File: src/rtl/uart_rx_fifo_if.sv
// Receive-FIFO read port and sticky error flags between the UART receiver and the core.
interface uart_rx_fifo_if;
  logic [7:0] o_data;
  logic       o_empty;
  logic       i_rd;
  logic       o_frame_err;
  logic       o_overflow;
  logic       i_clr_err;

  // Receiver side: presents FIFO head and flags, accepts pop and clear strobes.
  modport slave (
    output o_data,
    output o_empty,
    output o_frame_err,
    output o_overflow,
    input  i_rd,
    input  i_clr_err
  );

  // Consumer side: reads head and flags, drives pop and clear strobes.
  modport master (
    input  o_data,
    input  o_empty,
    input  o_frame_err,
    input  o_overflow,
    output i_rd,
    output i_clr_err
  );
endinterface

File: src/rtl/uart_rx_fifo.sv
// 8N1 UART receiver feeding a first-word-fall-through receive FIFO with sticky error flags.
module uart_rx_fifo #(
  parameter int unsigned G_BAUD_DIV   = 87,
  parameter int unsigned G_FIFO_DEPTH = 16
) (
  input  logic           i_clk,
  input  logic           i_rst_n,
  input  logic           i_uart_rx,
  uart_rx_fifo_if.slave  bus
);

  localparam int unsigned HALF = (G_BAUD_DIV - 1) / 2;
  localparam int unsigned CW   = $clog2(G_BAUD_DIV);
  localparam int unsigned AW   = $clog2(G_FIFO_DEPTH);
  localparam int unsigned PW   = AW + 1;

  // The counter is examined for zero on the edge it is observed, so the
  // start-bit load is one short to land the centre sample on N0+HALF.
  localparam logic [CW-1:0] START_LOAD = CW'(HALF - 1);
  localparam logic [CW-1:0] BIT_LOAD   = CW'(G_BAUD_DIV - 1);

  typedef enum logic [2:0] {
    ST_IDLE  = 3'd0,
    ST_START = 3'd1,
    ST_DATA  = 3'd2,
    ST_STOP  = 3'd3,
    ST_BREAK = 3'd4
  } state_t;

  state_t          state;
  logic [CW-1:0]   cnt;
  logic [2:0]      bit_idx;
  logic [7:0]      shreg;
  logic            rx_meta;
  logic            s_rx;

  logic [PW-1:0]   wr_ptr;
  logic [PW-1:0]   rd_ptr;
  logic [7:0]      mem [G_FIFO_DEPTH];
  logic            frame_err;
  logic            overflow;

  logic            cnt_zero_c;
  logic            stop_sample_c;
  logic            wr_req_c;
  logic            ferr_set_c;
  logic            empty_c;
  logic            full_c;
  logic            rd_en_c;
  logic            wr_en_c;
  logic            ovf_set_c;

  assign cnt_zero_c    = (cnt == '0);
  assign stop_sample_c = (state == ST_STOP) && cnt_zero_c;
  assign wr_req_c      = stop_sample_c && s_rx;
  assign ferr_set_c    = stop_sample_c && !s_rx;

  assign empty_c  = (wr_ptr == rd_ptr);
  assign full_c   = (wr_ptr[AW] != rd_ptr[AW]) && (wr_ptr[AW-1:0] == rd_ptr[AW-1:0]);
  assign rd_en_c  = bus.i_rd && !empty_c;
  // A pop on the same edge frees the slot, so a write into a full FIFO still lands.
  assign wr_en_c  = wr_req_c && (!full_c || rd_en_c);
  assign ovf_set_c = wr_req_c && full_c && !rd_en_c;

  // Two-flop synchronizer for the asynchronous serial line, idling high.
  always_ff @(posedge i_clk or negedge i_rst_n) begin
    if (!i_rst_n) begin
      rx_meta <= 1'b1;
      s_rx    <= 1'b1;
    end else begin
      rx_meta <= i_uart_rx;
      s_rx    <= rx_meta;
    end
  end

  // Frame FSM: start validation, mid-bit sampling, stop check and break hold-off.
  always_ff @(posedge i_clk or negedge i_rst_n) begin
    if (!i_rst_n) begin
      state   <= ST_IDLE;
      cnt     <= '0;
      bit_idx <= '0;
      shreg   <= '0;
    end else begin
      case (state)
        ST_IDLE: begin
          if (!s_rx) begin
            state <= ST_START;
            cnt   <= START_LOAD;
          end
        end
        ST_START: begin
          if (cnt_zero_c) begin
            if (s_rx) begin
              state <= ST_IDLE;
            end else begin
              state   <= ST_DATA;
              cnt     <= BIT_LOAD;
              bit_idx <= '0;
            end
          end else begin
            cnt <= cnt - CW'(1);
          end
        end
        ST_DATA: begin
          if (cnt_zero_c) begin
            shreg <= {s_rx, shreg[7:1]};
            cnt   <= BIT_LOAD;
            if (bit_idx == 3'd7) begin
              state <= ST_STOP;
            end else begin
              bit_idx <= bit_idx + 3'd1;
            end
          end else begin
            cnt <= cnt - CW'(1);
          end
        end
        ST_STOP: begin
          if (cnt_zero_c) begin
            state <= s_rx ? ST_IDLE : ST_BREAK;
          end else begin
            cnt <= cnt - CW'(1);
          end
        end
        ST_BREAK: begin
          if (s_rx) begin
            state <= ST_IDLE;
          end
        end
        default: state <= ST_IDLE;
      endcase
    end
  end

  // FIFO pointers with an extra wrap bit to tell full from empty.
  always_ff @(posedge i_clk or negedge i_rst_n) begin
    if (!i_rst_n) begin
      wr_ptr <= '0;
      rd_ptr <= '0;
    end else begin
      if (wr_en_c) wr_ptr <= wr_ptr + PW'(1);
      if (rd_en_c) rd_ptr <= rd_ptr + PW'(1);
    end
  end

  // FIFO storage; contents are don't-care until written, so no reset.
  always_ff @(posedge i_clk) begin
    if (wr_en_c) mem[wr_ptr[AW-1:0]] <= shreg;
  end

  // Sticky error flags; a new event outranks a clear on the same edge.
  always_ff @(posedge i_clk or negedge i_rst_n) begin
    if (!i_rst_n) begin
      frame_err <= 1'b0;
      overflow  <= 1'b0;
    end else begin
      if (ferr_set_c)         frame_err <= 1'b1;
      else if (bus.i_clr_err) frame_err <= 1'b0;
      if (ovf_set_c)          overflow  <= 1'b1;
      else if (bus.i_clr_err) overflow  <= 1'b0;
    end
  end

  assign bus.o_data      = mem[rd_ptr[AW-1:0]];
  assign bus.o_empty     = empty_c;
  assign bus.o_frame_err = frame_err;
  assign bus.o_overflow  = overflow;

endmodule

File: src/flat_wrapper.sv
// flat-port wrapper written by rule: the top's interface ports become plain ports
module uart_rx_fifo_flat 
#(
  parameter int unsigned G_BAUD_DIV   = 87,
  parameter int unsigned G_FIFO_DEPTH = 16
)
  (i_clk, i_rst_n, i_uart_rx, bus_o_data, bus_o_empty, bus_o_frame_err, bus_o_overflow, bus_i_rd, bus_i_clr_err);
  uart_rx_fifo_if bus_i ();
  input  logic i_clk;
  input  logic i_rst_n;
  input  logic i_uart_rx;
  output wire logic [$bits(bus_i.o_data)-1:0] bus_o_data;
  output wire logic [$bits(bus_i.o_empty)-1:0] bus_o_empty;
  output wire logic [$bits(bus_i.o_frame_err)-1:0] bus_o_frame_err;
  output wire logic [$bits(bus_i.o_overflow)-1:0] bus_o_overflow;
  input wire logic [$bits(bus_i.i_rd)-1:0] bus_i_rd;
  input wire logic [$bits(bus_i.i_clr_err)-1:0] bus_i_clr_err;
  assign bus_o_data = bus_i.o_data;
  assign bus_o_empty = bus_i.o_empty;
  assign bus_o_frame_err = bus_i.o_frame_err;
  assign bus_o_overflow = bus_i.o_overflow;
  assign bus_i.i_rd = bus_i_rd;
  assign bus_i.i_clr_err = bus_i_clr_err;
  uart_rx_fifo #(.G_BAUD_DIV(G_BAUD_DIV), .G_FIFO_DEPTH(G_FIFO_DEPTH)) u_core (.i_clk(i_clk), .i_rst_n(i_rst_n), .i_uart_rx(i_uart_rx), .bus(bus_i));
endmodule
File: config.mk
export PLATFORM = ihp-sg13g2
export DESIGN_NAME = uart_rx_fifo_flat
export DESIGN_NICKNAME = d
export VERILOG_FILES = /design/src/rtl/uart_rx_fifo_if.sv /design/src/rtl/uart_rx_fifo.sv /design/src/flat_wrapper.sv
export SDC_FILE = /design/constraint.sdc
export NUM_CORES = 1
export LEC_CHECK = 0
export BUFFER_PORTS_ARGS = -buffer_cell sg13g2_buf_2
export CORE_UTILIZATION = 45
export DETAILED_ROUTE_END_ITERATION = 16
export GPL_ROUTABILITY_DRIVEN = 0
export GPL_TIMING_DRIVEN = 1
export SYNTH_ARGS = -nofsm -noshare
export SYNTH_HDL_FRONTEND = slang
export SYNTH_SLANG_ARGS = --single-unit
File: constraint.sdc
create_clock -name i_clk -period 2.6 [get_ports i_clk]
set_input_delay 0.52 -clock i_clk [delete_from_list [all_inputs] [get_ports i_clk]]
set_output_delay 0.52 -clock i_clk [all_outputs]
set_load 0.05 [all_outputs]
==> results of run 1 <==
## final timing paths
kind / startpoint / endpoint / cells past startpoint / slack (ns)
max: u_core.rd_ptr[0] / bus_o_data[5] / 7 / 0.16
min: u_core.rx_meta / u_core.s_rx / 0 / 0.19
max reg2reg: u_core.cnt[0] / u_core.mem[12][7] / 6 / 0.53
min reg2reg: u_core.rx_meta / u_core.s_rx / 0 / 0.19
max in group asynchronous: i_rst_n / u_core.s_rx / 3 / 1.73
min in group asynchronous: i_rst_n / u_core.bus.o_frame_err / 1 / 0.33
## flip-flops by register name, summed over array words and instances (netlist names)
signal and cells:
u_core.state 3, u_core.rd_ptr 5, u_core.bit_idx 3, u_core.bus.o_overflow 1, u_core.cnt 7, u_core.s_rx 1, u_core.wr_ptr 5, u_core.shreg 8
u_core.mem 128, u_core.bus.o_frame_err 1, u_core.rx_meta 1
## worst max-delay path, cell delays in order (launching register included)
cell,delay (ns)
dfrbpq_1,0.30
buf_1,0.27
buf_2,0.29
mux4_1,0.29
mux2_1,0.12
nand2_1,0.05
o21ai_1,0.07
buf_2,0.17
## area by class of cell
class	instances	area (sq um)	area share
sequential	163	7990	0.487
multi-input combinational	327	5350	0.326
clock buffer	49	1500	0.0917
tie	128	929	0.0566
timing repair buffer	74	579	0.0353
inverter	6	32.7	0.00199
clock inverter	3	16.3	0.000996
## metal layers
metal	track usage	wire, um
Metal2	0.164	11800
Metal3	0.122	10800
Metal4	0	192
Metal5	0	0
## power by group through the flow
stage,logic (uW),clock network (uW),registers (uW)
2_1_floorplan,1060,0,3590
3_3_place_gp,1140,0,3670
3_5_place_dp,1160,0,3670
4_1_cts,1160,2670,3640
5_1_grt,1230,2780,3650
6_report,1170,2640,3640
## placed cells by master (no fill, tap or decap)
cell	Yosys	routed
nand3b_1	2	2
buf_8	2	33
or3_1	1	1
tiehi	1	128
buf_1	33	51
a21oi_2	1	1
and2_1	3	3
and3_1	1	1
nand3_1	19	19
nand4_1	8	8
nor2_1	15	15
a21oi_1	13	13
o21ai_1	22	22
or4_1	2	2
a21o_1	6	6
mux4_1	35	35
xor2_1	6	6
xnor2_1	9	9
inv_1	6	9
nor3_1	5	5
buf_16	0	16
a22oi_1	2	2
nand2b_1	7	7
or2_1	1	1
mux2_1	140	140
dfrbpq_1	163	163
nor2b_1	12	12
nand2_1	15	15
nor4_1	2	2
buf_2	5	23
## through the flow
stage                     instance area, sq um  hold slack (ns)  setup slack (ns)
after floorplan                          14900            0.184             0.730
after CTS                                16400            0.191             0.102
after global routing                     16400            0.194           0.00180
after global placement                   14900            0.184             0.527
after detailed placement                 14900            0.184             0.518
final                                    16400            0.191             0.157
## cell families (layout without fill, tap and decap cells)
group	count (synthesis)	count (layout)	synth area share
flip-flops	163	163	0.570
multiplexers	175	175	0.277
AND/OR/NAND/NOR	93	93	0.0595
buffers and inverters	66	132	0.0468
AO/OA/AOI/OAI	44	44	0.0307
other	1	128	0.000518
XOR/XNOR	15	15	0.0156
==> run_results.csv, run 1 <==
group,metric,value,unit
timing,clock_skew,0.00737,ns
routing,detail_route.first_pass.iterations,4,
cts,cts_buffer_depth,3,
cts,insertion_delay,0.37,ns
flow_run,maxCapViolCount,0,
critical_path,cp_max_fo,8,
timing,setup_violations,0,
timing,fmax,409,MHz
power,switchingPower,1370,uW
cts,cts_tree,"built",
power,p_sw_frac,0.184,
timing,rsz0062_at_grt,"false",
power,ir_drop,0.00454,V
final_layout,nNetsFinal,754,
timing,fin_setup_tns,0,ns
final_layout,final_util,0.537,
cts,cts_buffers,49,
floorplan,rows,46,
global_routing,antenna_found_initial,0,
floorplan,core-area,30500,sq um
critical_path,worstPathRequired,2.08,ns
floorplan,start_util,0.458,
timing,period_needed,2.44,ns
routing,ant_nets,0,
cts,clock-root-buffer,"buf_8",
floorplan,die_w,211,um
timing,hold_viol_final,0,
power,p_leak,0.996,uW
final_layout,n_fill_cell,1565,
final_layout,n_antenna_cell,0,
timing,tightest_slew,0.760,ns
timing,finalCritPeriodShare,0.940,
synth,yosys-top-cells-area,"dfrbpq_1 (57%), mux2_1 (18%), mux4_1 (9.5%), buf_4 (2.1%), buf_1 (1.7%)",
cts,htreeDepth,5,
critical_path,endpoint_kind,"output pin",
power,p_int,6080,uW
power,powerDensity,454,nW/um^2
routing,drt_wl_total,22.8,mm
routing,wire_per_inst,30.4,um
synth,synthTopCellsByCount,"dfrbpq_1 (163), mux2_1 (140), mux4_1 (35)",
critical_path,path_class,"register to output pin",
power,p_seq_frac,0.489,
routing,vias,4615,
synth,netlist.area_leader.share,0.570,
floorplan,tap_cells,0,
worst_hold_path,hold_class,"register to register",
placement,portBuffers,15,
global_routing,overflow,0,
synth,ys_seq_area_frac,0.570,
synth,synth_warnings,1,
cts,cts_sinks,163,
timing,relSlewSlack,0.697,
floorplan,die_y,211,um
synth,synth-seq-cells,163,
floorplan,die_area,44700,sq um
placement,placedCellCount,698,
power,finalPower,7450,uW
synth,synth_ff_type,"dfrbpq_1",
synth,yosysMostFrequentCell,"dfrbpq_1",
outcome,failed_checks,"max-fanout violations",
cts,clkSlewWorstSetupHoldPaths,0.02,ns
cts,cts_resized,0,
timing,drv_fanout,1,
critical_path,start_kind,"register",
global_routing,grt_pass1_wl,35.6,mm
power,power_frac_clock,0.354,
outcome,status,"finished, violations left",
synth,syn_area,14000,sq um
synth,ys_types,30,
global_routing,grt_use_total,0.0706,
floorplan,io-pin-count,16,
global_routing,first_global_vias,5068,
cts,ctsHoldBuffers,0,
cts,post-cts-setup-buffers,0,
synth,synthCells,557,
global_routing,grt_max_degree,17,
synth,yosys.area.top_type,"dfrbpq_1",
timing,slew_viol_final,0,
critical_path,worstPathArrival,1.92,ns
routing,drt_iter0_markers,180,
final_layout,area_growth,17.1,%
power,comb_power_share,0.157,
final_layout,drive_gt1_frac,0.0973,
final_layout,finalNonFillerCells,750,
routing,drc,0,
synth,syn-mean-instance-area,25.1,sq um
placement,dp_hpwl,16.3,mm
routing,vias_per_cell,6.15,
Power figures use the tool's default switching activity.
==> inputs of run 2 (changes only) <==
==> constraint.sdc (replaced) <==
create_clock -name i_clk -period 2.6 [get_ports i_clk]
set_input_delay 0.65 -clock i_clk [delete_from_list [all_inputs] [get_ports i_clk]]
set_output_delay 0.65 -clock i_clk [all_outputs]
set_load 0.05 [all_outputs]
==> run 2 against run 1 <==
  * The run still ends with max-fanout violations unresolved
  * First-iteration DRC count up 16%
  * Die area unchanged
  * Combinational power about the same
  * Global-route usage up 0.069 points
  * Cell area up 0.55%
  * Clock-buffer cell count unchanged
  * Sequential share of layout area down 0.27 points
  * Worst setup slack better by 0.076 ns
  * Largest cell class unchanged
==> run_results.csv, run 2 (synthesis gave the netlist of run 1 again) <==
group,metric,value,unit
critical_path,worstPathArrival,1.72,ns
timing,fin_ws,0.232,ns
cts,post-cts-setup-buffers,0,
routing,drc,0,
critical_path,crit_chain,"buf_1 -> buf_1 -> mux4_1 -> mux2_1 -> nand2_1 -> o21ai_1 -> buf_2",
outcome,failed_checks,"max-fanout violations",
critical_path,start_kind,"register",
timing,clock_skew,0.00599,ns
timing,period_needed,2.37,ns
power,ir_drop,0.00838,V
timing,relSlewSlack,0.823,
worst_hold_path,hold_class,"register to register",
floorplan,core-area,30500,sq um
timing,drv_fanout,1,
cts,clock-root-buffer,"buf_8",
routing,drt_wl_total,23.2,mm
floorplan,io-pin-count,16,
outcome,status,"finished, violations left",
timing,setup_violations,0,
cts,cts_buffer_depth,3,
timing,fmax,422,MHz
final_layout,final_common_cell,"dfrbpq_1",
power,p_leak,0.993,uW
floorplan,rows,46,
global_routing,grt_pass1_wl,35.9,mm
flow_run,maxCapViolCount,0,
routing,vias_per_cell,6.12,
floorplan,start_util,0.458,
floorplan,die_w,211,um
critical_path,cp_max_fo,8,
cts,cts_tree,"built",
cts,clkSlewWorstSetupHoldPaths,0.02,ns
power,switchingPower,1370,uW
cts,htreeDepth,5,
cts,cts_resized,0,
cts,cts_buffers,49,
power,finalPower,7450,uW
final_layout,drive_gt1_frac,0.0945,
cts,insertion_delay,0.37,ns
floorplan,die_y,211,um
final_layout,nNetsFinal,766,
critical_path,path_class,"register to output pin",
critical_path,endpoint_kind,"output pin",
timing,fin_setup_tns,0,ns
power,comb_power_share,0.157,
power,p_seq_frac,0.487,
final_layout,layout_common_cells,"dfrbpq_1 (163), mux2_1 (140), tiehi (128)",
critical_path,cpPeakStageDelay,0.27,ns
timing,tightest_slew,0.443,ns
global_routing,overflow,0,
global_routing,first_global_vias,5071,
cts,cts_sinks,163,
floorplan,tap_cells,0,
global_routing,antenna_found_initial,0,
critical_path,crit_path_frequent_cell,"buf_1",
cts,ctsHoldBuffers,0,
critical_path,worstPathRequired,1.95,ns
power,p_int,6090,uW
timing,hold_viol_final,0,
final_layout,largest_register_ffs,128,
routing,wire_per_inst,30.4,um
power,p_sw_frac,0.183,
routing,drt_iter0_markers,208,
global_routing,grt_max_degree,17,
global_routing,grt_use_total,0.0712,
final_layout,area_growth,17.8,%
timing,finalCritPeriodShare,0.911,
power,powerDensity,452,nW/um^2
critical_path,cpMaxStageDelayCell,"dfrbpq_1",
routing,ant_nets,0,
placement,pre_cts_ws,0.470,ns
placement,dp_hpwl,16.8,mm
timing,slew_viol_final,0,
timing,whs,0.192,ns
final_layout,n_antenna_cell,0,
floorplan,die_area,44700,sq um
placement,portBuffers,15,
timing,rsz0062_at_grt,"false",
routing,detail_route.first_pass.iterations,4,
power,power_frac_clock,0.356,
routing,vias,4660,
## run 2: critical path, delay by kind of cell (launching register included)
| family | cells | cell delay [ns] |
|---|---|---|
| muxes | 2 | 0.32 |
| and+or+nand+nor | 1 | 0.04 |
| DFF | 1 | 0.27 |
| AOI/OAI and AO/OA | 1 | 0.06 |
| buffers and inverters | 3 | 0.65 |
## run 2: per-stage QoR
| step | util | instances | area, sq um |
|---|---|---|---|
| after global routing | 0.540 | 762 | 16500 |
| after detailed placement | 0.490 | 710 | 15000 |
| after CTS | 0.540 | 762 | 16500 |
| after floorplan | - | 684 | 14900 |
| final | 0.540 | 762 | 16500 |
| after global placement | 0.490 | 710 | 15000 |
## run 2: metal layers
layer	track usage	routed length (um)	up-vias
Metal5	0	0	-
Metal4	0.00168	708	0
Metal3	0.111	9970	95
Metal2	0.180	12500	2117
Metal1	-	-	2448
## run 2: area by class of cell
class	instances	area (sq um)
fillers	1553	14100
flip-flops and latches	163	7990
multi-input cells	327	5350
clock buffers	49	1500
tie cells	128	929
repair buffers	86	670
inverters	6	32.7
clock inverters	3	16.3
## run 2: power by group through the flow
stage / clock [uW] / combinational [uW] / sequential (uW)
2_1_floorplan: 0 / 1060 / 3590
3_5_place_dp: 0 / 1160 / 3660
6_report: 2660 / 1170 / 3630
5_1_grt: 2790 / 1230 / 3640
3_3_place_gp: 0 / 1150 / 3650
4_1_cts: 2680 / 1160 / 3630
## run 2: path summary, 6_finish.rpt
| kind | from | end | slack (ns) | cells past startpoint |
|---|---|---|---|---|
| worst max-delay path | u_core.rd_ptr[1] | bus_o_data[5] | 0.23 | 7 |
| worst min-delay path | u_core.rx_meta | u_core.s_rx | 0.19 | 0 |
| worst max register to register | u_core.cnt[0] | u_core.mem[1][1] | 0.49 | 8 |
| worst min register to register | u_core.rx_meta | u_core.s_rx | 0.19 | 0 |
| max in group asynchronous | i_rst_n | u_core.shreg[7] | 1.54 | 3 |
| min in group asynchronous | i_rst_n | u_core.cnt[2] | 0.52 | 1 |
==> inputs of run 3 (changes only) <==
Settings changed: PLACE_DENSITY set to 0.65, SLEW_MARGIN set to 20.
Clock period 2.6 ns to 2.04 ns, I/O delays scaled along.
==> run 3 against run 2 <==
  * The run still ends with max-fanout violations unresolved
  * Clock skew is 0.0013 ns lower
  * Highest routed layer unchanged
  * Via count up 0.47%
  * Sequential cell count is the same
  * Die area unchanged
  * Cell area increased by 0.99%
  * Utilization up 0.53 points
  * Critical endpoint is now bus_o_data[0]
==> run_results.csv, run 3 (synthesis gave the netlist of run 1 again) <==
group,metric,value,unit
routing,vias,4682,
timing,hold_viol_final,0,
timing,period_needed,1.95,ns
floorplan,io-pin-count,16,
placement,portBuffers,15,
routing,wire_per_inst,29.8,um
final_layout,area_growth,18.9,%
outcome,status,"finished, violations left",
floorplan,die_y,211,um
critical_path,worst-path-buf-inv,2,
critical_path,reg2reg_slack,0.25,ns
final_layout,nNetsFinal,772,
final_layout,n_fill_cell,1529,
final_layout,final_util,0.545,
worst_hold_path,hold_depth,0,
worst_hold_path,min_to,"u_core.s_rx",
final_layout,largest_register_ffs,128,
floorplan,die_area,44700,sq um
timing,drv_fanout,1,
worst_hold_path,hold_path_startpoint,"u_core.rx_meta",
worst_hold_path,hold_class,"register to register",
placement,pre_cts_ws,0.280,ns
outcome,failed_checks,"max-fanout violations",
cts,ctsHoldBuffers,0,
timing,clock_skew,0.00470,ns
cts,cts_buffer_depth,3,
critical_path,critPathTopFamily,"multiplexers",
global_routing,first_global_vias,5061,
critical_path,crit_path_frequent_cell,"buf_2",
timing,whs,0.192,ns
timing,slew_viol_final,0,
cts,htreeDepth,5,
routing,drt_wl_total,22.9,mm
critical_path,cp_max_fo,5,
routing,detail_route.first_pass.iterations,4,
critical_path,worstPathRequired,1.53,ns
floorplan,rows,46,
final_layout,finalNonFillerCells,768,
cts,insertion_delay,0.37,ns
critical_path,endpoint_kind,"output pin",
final_layout,final_common_cell,"dfrbpq_1",
final_layout,layout_common_cells,"dfrbpq_1 (161), mux2_1 (140), tiehi (128)",
final_layout,drive_gt1_frac,0.113,
critical_path,worstRegToRegCells,7,
cts,cts_buffers,49,
critical_path,worstReg2RegEnd,"u_core.mem[13][4]",
global_routing,grt_use_total,0.0706,
critical_path,r2r-start,"u_core.cnt[0]",
timing,tightest_slew,0.381,ns
global_routing,grt_pass1_wl,35.7,mm
routing,vias_per_cell,6.10,
critical_path,cpPeakStageDelay,0.28,ns
timing,finalCritPeriodShare,0.955,
global_routing,overflow,0,
placement,dp_hpwl,16.7,mm
routing,drt_iter0_markers,223,
power,ir_drop,0.00453,V
flow_run,maxCapViolCount,0,
final_layout,n_antenna_cell,0,
floorplan,die_w,211,um
timing,relSlewSlack,0.848,
timing,fin_ws,0.0923,ns
routing,drc,0,
power,p_leak,0.993,uW
placement,placedCellCount,714,
floorplan,tap_cells,0,
routing,ant_nets,0,
power,powerDensity,576,nW/um^2
critical_path,cpMaxStageDelayCell,"mux4_1",
global_routing,grt_max_degree,17,
cts,clock-root-buffer,"buf_8",
global_routing,antenna_found_initial,0,
critical_path,start_kind,"register",
cts,clkSlewWorstSetupHoldPaths,0.03,ns
timing,setup_violations,0,
floorplan,start_util,0.458,
critical_path,worstPathArrival,1.44,ns
floorplan,core-area,30500,sq um
cts,cts_tree,"built",
timing,fmax,513,MHz
cts,cts_sinks,163,
critical_path,crit_chain,"buf_2 -> mux4_1 -> mux2_1 -> nand2_1 -> o21ai_1 -> buf_2",
timing,rsz0062_at_grt,"true",
critical_path,path_class,"register to output pin",
## run 3: changes by cell type in the layout (fill, tap and decap cells not counted), sizes merged
cell,previous run,this run
buf,135,141
## run 3: layout make-up
type	count	area, sq um	area share
Clock inverter	3	16.3	0.000980
Sequential cell	163	7990	0.480
Multi-Input combinational cell	327	5370	0.322
Inverter	6	32.7	0.00196
Clock buffer	49	1500	0.0903
Tie cell	128	929	0.0558
Timing Repair Buffer	92	815	0.0489
## run 3: timing repair
item                       in CTS  in global routing
pin swaps                       0                  1
setup buffers                   0                  2
resized for setup               9                  9
setup endpoints to repair       9                  9
## run 3: metrics by stage
stage               setup TNS [ns]  cell area (sq um)  power, uW
floorplan                        0              14900       5930
global placement                 0              15000       6170
detailed placement               0              15000       6200
CTS                              0              16600       9590
global route              -0.00308              16700       9880
finish                           0              16700       9590
## run 3: worst max path at each step
| stage | from | end | slack [ns] | depth (start not counted) |
|---|---|---|---|---|
| 2_1_floorplan | u_core.rd_ptr[0] | bus_o_data[5] | 0.18 | 6 |
| 3_3_place_gp | u_core.cnt[0] | u_core.mem[13][4] | 0.32 | 7 |
| 3_5_place_dp | u_core.cnt[0] | u_core.mem[13][4] | 0.28 | 7 |
| 4_1_cts | u_core.rd_ptr[1] | bus_o_data[6] | 0.003 | 4 |
| 5_1_grt | u_core.rd_ptr[0] | bus_o_data[4] | -0.003 | 6 |
| 6_report | u_core.rd_ptr[0] | bus_o_data[0] | 0.09 | 6 |
## run 3: per-layer routing
layer | global-route usage | wire (um)
Metal3 | 0.112 | 10000
Metal2 | 0.174 | 12300
Metal4 | 0.00297 | 593
Metal5 | 0 | 0
## run 3: report_power, final
part,internal (uW),switching (uW)
Sequential,4510,103
Combinational,987,613
Clock,2330,1050
